==> config.mk <==
export PLATFORM = ihp-sg13g2
export DESIGN_NAME = sid_dac_serializer
export DESIGN_NICKNAME = d
export VERILOG_FILES = /design/src/rtl/sid_dac_serializer.sv
export SDC_FILE = /design/constraint.sdc
export NUM_CORES = 1
export LEC_CHECK = 0
export ABC_AREA = 1
export ABC_CLOCK_PERIOD_IN_PS = 950
export BUFFER_PORTS_ARGS = -buffer_cell sg13g2_buf_4
export CAP_MARGIN = 20
export CORE_MARGIN = 17
export CORE_UTILIZATION = 45
export CTS_CLUSTER_SIZE = 6
export DETAILED_ROUTE_END_ITERATION = 7
export GPL_ROUTABILITY_DRIVEN = 1
export PLACE_DENSITY = 0.71
export SYNTH_ARGS = -nofsm -noshare
export SYNTH_HDL_FRONTEND = slang
export SYNTH_SLANG_ARGS = --single-unit
==> constraint.sdc <==
create_clock -name clk -period 0.95 [get_ports clk]
set_input_delay 0.0475 -clock clk [delete_from_list [all_inputs] [get_ports clk]]
set_output_delay 0.0475 -clock clk [all_outputs]
set_load 0.02 [all_outputs]
==> src/rtl/sid_dac_serializer.sv <==
// Stereo parallel-to-serial output stage for the SID core: shifts two samples out
// MSB-first in lockstep on a shared bit clock, then pulses the DAC latch enable.
module sid_dac_serializer #(
    parameter int DATA_W  = 16,
    parameter int CLK_DIV = 2
) (
    input  logic              clk,
    input  logic              rst,
    input  logic [DATA_W-1:0] sample_1,
    input  logic [DATA_W-1:0] sample_2,
    input  logic              sample_valid,
    output logic              sample_ready,
    output logic              DAC_clk,
    output logic              DAC_dat_1,
    output logic              DAC_dat_2,
    output logic              DAC_le,
    output logic              underrun
);

    localparam int PH_W  = $clog2(2 * CLK_DIV);
    localparam int BIT_W = $clog2(DATA_W);

    localparam logic [PH_W-1:0]  PH_LAST = PH_W'(2 * CLK_DIV - 1);
    localparam logic [PH_W-1:0]  PH_HI   = PH_W'(CLK_DIV);
    localparam logic [PH_W-1:0]  LE_LAST = PH_W'(CLK_DIV - 1);
    localparam logic [BIT_W-1:0] BIT_TOP = BIT_W'(DATA_W - 1);

    typedef enum logic [1:0] {IDLE, SHIFT, LATCH} state_t;

    state_t             r_state, w_next;
    logic [PH_W-1:0]    r_phase, w_phase;
    logic [BIT_W-1:0]   r_bit, w_bit;
    logic [DATA_W-1:0]  r_sh1, r_sh2, w_sh1, w_sh2;
    logic               r_ready, r_dclk, r_dat1, r_dat2, r_le, r_uf, r_first_idle;
    logic               w_capture;

    assign w_capture = (r_state == IDLE) && sample_valid && r_ready;

    always_ff @(posedge clk or posedge rst) begin
        if (rst) r_state <= IDLE;
        else     r_state <= w_next;
    end

    always_comb begin
        w_next  = r_state;
        w_phase = r_phase;
        w_bit   = r_bit;
        w_sh1   = r_sh1;
        w_sh2   = r_sh2;
        case (r_state)
            IDLE: begin
                if (w_capture) begin
                    w_next  = SHIFT;
                    w_phase = '0;
                    w_bit   = BIT_TOP;
                    w_sh1   = sample_1;
                    w_sh2   = sample_2;
                end
            end
            SHIFT: begin
                // Advance to the next bit only on the high-to-low edge of DAC_clk.
                if (r_phase == PH_LAST) begin
                    w_phase = '0;
                    if (r_bit == '0) begin
                        w_next = LATCH;
                    end else begin
                        w_bit = r_bit - BIT_W'(1);
                        w_sh1 = {r_sh1[DATA_W-2:0], 1'b0};
                        w_sh2 = {r_sh2[DATA_W-2:0], 1'b0};
                    end
                end else begin
                    w_phase = r_phase + PH_W'(1);
                end
            end
            LATCH: begin
                if (r_phase == LE_LAST) begin
                    w_next  = IDLE;
                    w_phase = '0;
                end else begin
                    w_phase = r_phase + PH_W'(1);
                end
            end
            default: w_next = IDLE;
        endcase
    end

    // Pins are registered from next-state values so they line up with the state.
    always_ff @(posedge clk or posedge rst) begin
        if (rst) begin
            r_phase      <= '0;
            r_bit        <= '0;
            r_sh1        <= '0;
            r_sh2        <= '0;
            r_ready      <= 1'b0;
            r_dclk       <= 1'b0;
            r_dat1       <= 1'b0;
            r_dat2       <= 1'b0;
            r_le         <= 1'b0;
            r_uf         <= 1'b0;
            r_first_idle <= 1'b0;
        end else begin
            r_phase      <= w_phase;
            r_bit        <= w_bit;
            r_sh1        <= w_sh1;
            r_sh2        <= w_sh2;
            r_ready      <= (w_next == IDLE);
            r_dclk       <= (w_next == SHIFT) && (w_phase >= PH_HI);
            r_dat1       <= (w_next == SHIFT) && w_sh1[DATA_W-1];
            r_dat2       <= (w_next == SHIFT) && w_sh2[DATA_W-1];
            r_le         <= (w_next == LATCH);
            r_first_idle <= (r_state == LATCH) && (w_next == IDLE);
            // Flags a frame boundary that passed without a fresh pair waiting.
            r_uf         <= r_first_idle && !sample_valid;
        end
    end

    assign sample_ready = r_ready;
    assign DAC_clk      = r_dclk;
    assign DAC_dat_1    = r_dat1;
    assign DAC_dat_2    = r_dat2;
    assign DAC_le       = r_le;
    assign underrun     = r_uf;

endmodule

==> results of run 1 <==
==> logic make-up after synthesis <==
family / Yosys count / share of synthesized area, %
AND/OR/NAND/NOR: 118 / 24.9
flip-flops: 46 / 57.9
AO/OA/AOI/OAI: 45 / 10.7
buffers and inverters: 24 / 6.20
XOR/XNOR: 1 / 0.373
==> worst reg2reg max path, stage delays in order (launching register included) <==
cell	delay, ns
dfrbpq_2	0.20
nor2_2	0.06
nand3_1	0.14
nand2_2	0.10
nand2_2	0.11
buf_4	0.11
buf_8	0.08
o21ai_1	0.04
o21ai_1	0.06
==> layout make-up <==
class / instances / area (um2)
fill: 446 / 3100
timing repair buffer: 88 / 1240
sequential: 46 / 2260
inverter: 15 / 90.7
multi-input combinational: 164 / 1530
clock inverter: 2 / 10.9
clock buffer: 14 / 167
==> metrics by stage <==
stage | power [mW] | hold slack, ns | utilization [%] | area, um2
after global routing | 7.78 | -0.00330 | 63.1 | 5300
after detailed placement | 6.02 | 0.176 | 56.7 | 4760
final | 7.40 | 0.00900 | 63.1 | 5300
after global placement | 5.95 | 0.177 | 56.7 | 4760
after floorplan | 5.35 | 0.100 | - | 3900
after CTS | 6.90 | 0.00160 | 59.7 | 5020
==> repair_timing <==
| item | in CTS | in global routing |
|---|---|---|
| pin swaps | 2 | 6 |
| endpoints found under the setup margin | 7 | 39 |
| setup buffers | 3 | 4 |
| resized for setup | 1 | 50 |
| hold buffers | 3 | 1 |
| endpoints found under the hold margin | 3 | 1 |
==> metal layers <==
metal	track usage (%)	vias to the layer above
Metal4	0.178	0
Metal1	-	970
Metal3	9.56	24
Metal2	15.8	733
Metal5	0	-
==> worst paths after layout <==
path / start / end / slack, ns / cells past startpoint
hold reg to reg: r_first_idle / underrun / 0.27 / 1
max in group asynchronous: rst / r_first_idle / 0.58 / 3
setup / recovery: r_bit[1] / r_bit[2] / -0.07 / 8
setup reg to reg: r_bit[1] / r_bit[2] / -0.07 / 8
hold / removal: sample_1[9] / r_sh1[9] / 0.009 / 3
min in group asynchronous: rst / r_sh1[11] / 0.09 / 2
==> state kept, by name (all words and copies together) (netlist names), 2 cells and up <==
register  cells
r_bit         4
r_sh2        16
r_sh1        16
r_phase       2
==> report_power, final <==
group	internal (mW)	switching, mW
Combinational	1.41	1.14
Clock	0.414	0.442
Sequential	3.74	0.259
==> placed cells by master, fill, tap and decap left out <==
| cell | instances |
|---|---|
| nand3_1 | 3 |
| and3_1 | 1 |
| dfrbpq_1 | 42 |
| a21oi_2 | 1 |
| nor2b_1 | 28 |
| a21oi_1 | 28 |
| inv_2 | 2 |
| nor2b_2 | 4 |
| inv_4 | 1 |
| buf_1 | 25 |
| inv_1 | 14 |
| dfrbpq_2 | 4 |
| dlygate4sd3_1 | 4 |
| nor3_2 | 1 |
| o21ai_1 | 14 |
| buf_2 | 6 |
| nand2_1 | 35 |
| nor2_2 | 4 |
| nor2_1 | 5 |
| nand2_2 | 36 |
| xnor2_1 | 1 |
| a21o_1 | 2 |
| nor3_1 | 1 |
| buf_4 | 52 |
| buf_8 | 15 |
==> results.yml, run 1 <==
floorplan:
  coreArea_mm2: 0.00840
  dieWidth_um: 127
  die_height_um: 127
  num_rows: 24
  dieArea_mm2: 0.0161
  ios: 41
  taps: 0
  initial_utilization_pct: 46.3
worst_setup_path:
  worst_ep_arrival_time_ns: 1.13
  cpLargestDelayFamily: "simple AND/OR/NAND/NOR gates"
  critPathRequiredTime_ns: 1.06
  slowest_delay_ns: 0.20
  end_kind: "register"
  critPathLaunchType: "register"
  critPathSlowestCell: "dfrbpq_2"
  cp_cell_sequence: "nor2_2 > nand3_1 > nand2_2 > nand2_2 > buf_4 > buf_8 > o21ai_1 > o21ai_1"
  path_max_fanout: 6
  cp.buffers_inverters: 2
  crit_type: "reg -> reg"
placement:
  dp_cells: 302
  gp_congestion: 0.472
  io_buffers: 40
  dp_slack_ns: -0.00589
  post-dp-hpwl_um: 5270
cts:
  h-tree-depth: 3
  cts_buffer_depth: 2
  cts_buffers: 9
  cts_tree: "built"
  cts_root_buf: "buf_4"
  path_clk_slew_ns: 0.05
  clk_latency_ns: 0.23
  cts_sinks: 46
sta:
  slew_headroom_pct: 91.8
  fmaxAchievable_ghz: 0.981
  fin_tns_setup_ns: -1.40
  period_minus_slack_ns: 1.02
  fin_skew_ns: 0.00776
  hold_viol: 0
  fin_crit_sh_pct: 107
  tightestPinTransition_ns: 0.205
  rsz0062_at_grt: "true"
  drv_fanout: 0
  setup_viol: 35
  fin_ws_ns: -0.0698
  slew_violations: 0
power_and_ir_drop:
  leakagePower_nw: 233
  power.density_mw_per_mm2: 1390
  ir_worst_vdd_mv: 11.5
routing:
  wl_per_cell_um: 21.9
  vias_per_cell: 5.25
  dr.first_iter.drc_count: 93
  wl_metal2_um: 4210
  routed_wl_um: 7220
  wl_metal4_um: 187
  firstDrtPassIters: 4
  routed.top_layer: "Metal4"
  drc: 0
  dr_wl_metal3_um: 2820
  ant_nets: 0
  vias: 1727
cells_and_area:
  nets: 359
  drive_gt1_share_pct: 38.3
  instances_no_fill: 329
  syn_to_final_growth_pct: 36.2
  diodes: 0
logic_synthesis:
  yosys.area.top_type: "dfrbpq_1"
  netlist_instances: 234
  yosysSeqAreaShare_pct: 57.9
  ys_warn_count: 1
  synth.most_common_cell: "nand2_1"
  syn_nets: 269
  synth.top_cell.area_share_pct: 57.9
  synth_area_leaders: "dfrbpq_1, nand2_1, nor2b_1"
  ys_ff_latch: 46
  syn-cell-area_mm2: 0.00389
  synth.distinct_cells: 20
  synth_commonest_cells: "nand2_1, dfrbpq_1, nor2b_1, a21oi_1"
  ys.flop_type: "dfrbpq_1"
  syn_avg_cell_area_um2: 16.6
grt:
  grt_overflow: 0
  antenna_found_initial: 0
  grt_max_degree: 9
  grt_pass1_vias: 1882
  grt_pass1_wl_um: 11100
  grt_use_total_pct: 6.19
run:
  maxCapViolations: 0
hold_path:
  hp-class: "in -> reg"
run_status:
  failed_checks: "setup timing"
  status: "complete, but fails checks"
Note: power is estimated with default switching activity, not from simulation.
==> run 2, diff against run 1 <==
- CELL_PAD_IN_SITES_DETAIL_PLACEMENT: not set -> 0
- CELL_PAD_IN_SITES_GLOBAL_PLACEMENT: not set -> 1
- CORE_UTILIZATION: 45 -> 40
- PLACE_DENSITY: 0.71 -> not set
- PLACE_DENSITY_LB_ADDON: not set -> 0.1
==> run 2 against run 1 <==
Against the previous run:
- the flow now finishes without violations
- clock power down 10%
- power down 2.0%
- combinational power down 2%
==> results.yml, run 2 (synthesized netlist as in run 1, its figures left out) <==
routing:
  firstDrtPassIters: 4
  vias: 1716
  dr.first_iter.drc_count: 81
  routed.top_layer: "Metal4"
  wl_per_cell_um: 20.9
  wl_metal4_um: 23
  drc: 0
  dr_wl_metal3_um: 2880
  routed_wl_um: 6950
  vias_per_cell: 5.17
  wl_metal2_um: 4050
  ant_nets: 0
cts:
  cts_buffer_depth: 2
  h-tree-depth: 3
  cts_root_buf: "buf_4"
  path_clk_slew_ns: 0.05
  cts_buffers: 9
  cts_sinks: 46
  cts_tree: "built"
  clk_latency_ns: 0.23
cells_and_area:
  syn_to_final_growth_pct: 38.5
  drive_gt1_share_pct: 38.9
  final_common_cell: "buf_4"
  postLayoutCoreUtil_pct: 58.3
  nets: 367
  fin_area_mm2: 0.00539
  final_cell_mix: "buf_4, dfrbpq_1, nand2_2"
  diodes: 0
  top_regs: "r_sh1 (16), r_sh2 (16), r_bit (4)"
worst_setup_path:
  critPathSlowestCell: "dfrbpq_2"
  cp.buffers_inverters: 2
  slowest_delay_ns: 0.19
  critPathLaunchType: "register"
  end_kind: "register"
  critPathRequiredTime_ns: 1.07
  path_max_fanout: 6
  crit_cells: 8
  reg2reg_depth: 8
  cpLargestDelayFamily: "simple AND/OR/NAND/NOR gates"
  cp_cell_sequence: "nor2_2 > nand3_1 > nand2_2 > nand2_2 > inv_4 > buf_8 > nand2_1 > nand2_1"
  crit_type: "reg -> reg"
  worst_ep_arrival_time_ns: 1.06
grt:
  grt_overflow: 0
  grt_use_total_pct: 5.69
  grt_max_degree: 9
  antenna_found_initial: 0
  grt_pass1_wl_um: 11200
  grt_pass1_vias: 1834
power_and_ir_drop:
  ir_worst_vdd_mv: 27.0
  power.density_mw_per_mm2: 1340
  leakagePower_nw: 278
sta:
  fin_skew_ns: 0.00377
  fmaxAchievable_ghz: 1.06
  rsz0062_at_grt: "true"
  slew_headroom_pct: 91.1
  period_minus_slack_ns: 0.944
  slew_violations: 0
  drv_fanout: 0
  fin_crit_sh_pct: 99.4
  hold_viol: 0
  setup_viol: 0
  tightestPinTransition_ns: 0.224
floorplan:
  initial_utilization_pct: 42.1
  dieArea_mm2: 0.0176
  dieWidth_um: 133
  taps: 0
  die_height_um: 133
  num_rows: 25
  coreArea_mm2: 0.00925
  ios: 41
hold_path:
  hp-class: "in -> reg"
  hold_depth: 3
placement:
  placed_area_mm2: 0.00471
  post-dp-hpwl_um: 5210
  io_buffers: 40
  gp_congestion: 0.482
run:
  maxCapViolations: 0
run_status:
  status: "completed"
-- run 2: cell types whose count changed in the layout (fill, tap and decap cells not counted), sizes merged --
cell and delta:
buf -7, dlygate4sd3 +10
-- run 2: worst register-to-register path, delay by kind of cell (launching register included) --
family        cells  stage delay [ns]
buf+inv           2             0.18
flops             1             0.19
simple gates      6             0.46
-- run 2: path summary, 6_finish.rpt --
path | to | slack (ns) | startpoint
worst max-delay path | r_sh1[1] | 0.006 | r_bit[1]
worst min-delay path | r_sh2[9] | 0.005 | sample_2[9]
worst max register to register | r_sh1[1] | 0.006 | r_bit[1]
worst min register to register | underrun | 0.26 | r_first_idle
max in group asynchronous | DAC_le | 0.53 | rst
min in group asynchronous | r_sh2[7] | 0.08 | rst
-- run 2: layout make-up --
type                       instances  area, um2
multi-input combinational        164       1570
timing repair buffer              96       1330
fill                             530       3860
clock buffer                       9        131
inverter                          15       90.7
sequential                        46       2260
clock inverter                     2       10.9
-- run 2: through the flow --
step	power, mW	worst slack (ns)	hold slack (ns)	TNS [ns]	std cells
after floorplan	5.35	0.0191	0.100	0	234
after global placement	6.04	0.00743	0.181	0	300
after detailed placement	6.06	0.00168	0.183	0	300
after CTS	6.86	-0.00408	0.000139	-0.00885	318
after global routing	7.65	-0.0902	0.000948	-2.21	332
final	7.25	0.00593	0.00506	0	332
-- run 2: power breakdown --
group          total, mW  switching, mW  internal [mW]
Combinational       2.48           1.09           1.38
Sequential          4.00          0.260           3.75
Clock              0.769          0.414          0.354
-- run 2: timing repair --
action / 4_1_cts / 5_1_grt
hold buffers: 7 / 7
cloned: 0 / 0
resized for setup: 1 / 58
endpoints found under the setup margin: 16 / 36
pin swaps: 0 / 9
hold endpoints to repair: 7 / 7
setup buffers: 0 / 8
-- run 2: routing by layer --
metal | vias to the layer above | track usage, %
Metal1 | 979 | -
Metal2 | 731 | 14.4
Metal3 | 6 | 9.00
Metal4 | 0 | 0
Metal5 | - | 0
==> run 3, diff against run 2 <==
- ABC_CLOCK_PERIOD_IN_PS: 950 -> 900
- CORE_UTILIZATION: 40 -> 44
- SETUP_SLACK_MARGIN: not set -> 0.15
- clock period: 0.95 -> 0.9 ns (I/O delays scaled with it)
==> run 3 against run 2 <==
Against the previous run:
- the run now ends with setup timing unresolved
- utilization is 8.4 points higher
- maximum frequency is 1.3% higher
- via count is 5.3% higher
- wire length is 2.8% higher
- sequential cell count stayed put
- setup slack worse by 0.037 ns
==> results.yml, run 3 (synthesized netlist as in run 1, its figures left out) <==
floorplan:
  num_rows: 24
  die_height_um: 128
  initial_utilization_pct: 45.9
  dieWidth_um: 128
  ios: 41
  taps: 0
  dieArea_mm2: 0.0164
  coreArea_mm2: 0.00849
sta:
  slew_headroom_pct: 90.8
  slew_violations: 0
  fin_ws_ns: -0.0316
  setup_viol: 31
  drv_fanout: 0
  rsz0062_at_grt: "true"
  hold_viol: 0
  fmaxAchievable_ghz: 1.07
  tightestPinTransition_ns: 0.230
  fin_crit_sh_pct: 104
  fin_skew_ns: 0.00738
  period_minus_slack_ns: 0.932
  fin_tns_setup_ns: -0.442
worst_setup_path:
  cp_cell_sequence: "inv_1 > nand3_1 > nand2_2 > nand2_2 > inv_4 > buf_8 > nand2_1 > nand2_1"
  critPathLaunchType: "register"
  critPathRequiredTime_ns: 1.02
  worst_ep_arrival_time_ns: 1.05
  path_max_fanout: 8
  critPathSlowestCell: "dfrbpq_2"
  reg2reg_from: "r_bit[2]"
  crit_path_start: "r_bit[2]"
  slowest_delay_ns: 0.19
  end_kind: "register"
  cpLargestDelayFamily: "simple AND/OR/NAND/NOR gates"
  crit_type: "reg -> reg"
  cp.buffers_inverters: 3
cts:
  h-tree-depth: 3
  cts_buffers: 9
  cts_sinks: 46
  path_clk_slew_ns: 0.05
  cts_buffer_depth: 2
  clk_latency_ns: 0.23
  cts_root_buf: "buf_4"
  cts_tree: "built"
placement:
  gp_congestion: 0.494
  post-dp-hpwl_um: 5150
  dp_cells: 306
  io_buffers: 40
routing:
  vias_per_cell: 5.15
  dr.first_iter.drc_count: 83
  drc: 0
  ant_nets: 0
  routed_wl_um: 7150
  vias: 1807
  wl_per_cell_um: 20.4
  firstDrtPassIters: 4
power_and_ir_drop:
  leakagePower_nw: 224
  power.density_mw_per_mm2: 1390
  ir_worst_vdd_mv: 17.0
hold_path:
  hp-class: "in -> reg"
  hold_path_startpoint: "sample_2[13]"
grt:
  antenna_found_initial: 0
  grt_use_total_pct: 6.18
  grt_max_degree: 9
  grt_overflow: 0
  grt_pass1_vias: 1929
  grt_pass1_wl_um: 11200
cells_and_area:
  diodes: 0
  fillers: 426
  drive_gt1_share_pct: 38.2
  syn_to_final_growth_pct: 45.4
  instances_no_fill: 351
  nets: 382
  top_regs: "r_sh1 (16), r_sh2 (16), r_bit (4)"
  multiInputGateArea_mm2: 0.00153
  final-seq-area_mm2: 0.00227
  final_common_cell: "buf_4"
  final_cell_mix: "buf_4, dfrbpq_1, nand2_1"
run_status:
  failed_checks: "setup timing"
  status: "complete, but fails checks"
run:
  maxCapViolations: 0
==> run 3: final cells by class <==
cell class,instances,share of cell area [%]
sequential,46,40.0
clock inverter,2,0.192
timing repair buffer,111,28.1
inverter,15,1.92
multi-input combinational,164,26.9
clock buffer,13,2.82
==> run 3: worst paths after layout <==
path                        endpoint  cells after the start  slack (ns)
min in group asynchronous   r_sh2[4]                      2        0.08
hold / removal             r_sh2[13]                      3       0.003
hold reg to reg             underrun                      1        0.27
max in group asynchronous   r_bit[1]                      4        0.51
setup reg to reg            r_sh2[9]                      8       -0.03
setup / recovery            r_sh2[9]                      8       -0.03
==> run 3: through the flow <==
| stage | util [%] | setup WS (ns) | power, mW | area (um2) | hold slack, ns |
|---|---|---|---|---|---|
| global placement | 56.8 | -0.0529 | 6.41 | 4820 | 0.179 |
| detailed placement | 56.8 | -0.0576 | 6.46 | 4820 | 0.184 |
| finish | 66.7 | -0.0316 | 7.87 | 5660 | 0.00340 |
| CTS | 61.9 | -0.0257 | 7.48 | 5260 | 0.000243 |
| global route | 66.7 | -0.106 | 8.30 | 5660 | -0.00147 |
| floorplan | - | -0.0127 | 5.77 | 3970 | 0.0978 |
==> run 3: layer usage <==
metal,up-vias,track usage [%],wire (um)
Metal1,1016,-,-
Metal2,773,15.4,3940
Metal3,18,9.93,3120
Metal4,0,0,89
Metal5,-,0,0
==> run 3: repair_timing <==
action / CTS / global route
hold buffers: 10 / 6
endpoints found under the hold margin: 10 / 6
resized for setup: 14 / 45
setup buffers: 8 / 6
pin swaps: 5 / 13
setup endpoints to repair: 44 / 44
==> run 3: power breakdown <==
| group | total, mW | switching, mW | internal, mW |
|---|---|---|---|
| clock | 0.877 | 0.453 | 0.424 |
| sequential | 4.24 | 0.280 | 3.96 |
| combinational | 2.75 | 1.18 | 1.57 |
| total | 7.87 | 1.92 | 5.95 |
==> run 3: worst register-to-register path: stages, from the launching register on <==
cell	delay, ns
dfrbpq_2	0.19
inv_1	0.05
nand3_1	0.12
nand2_2	0.07
nand2_2	0.11
inv_4	0.09
buf_8	0.10
nand2_1	0.05
nand2_1	0.04
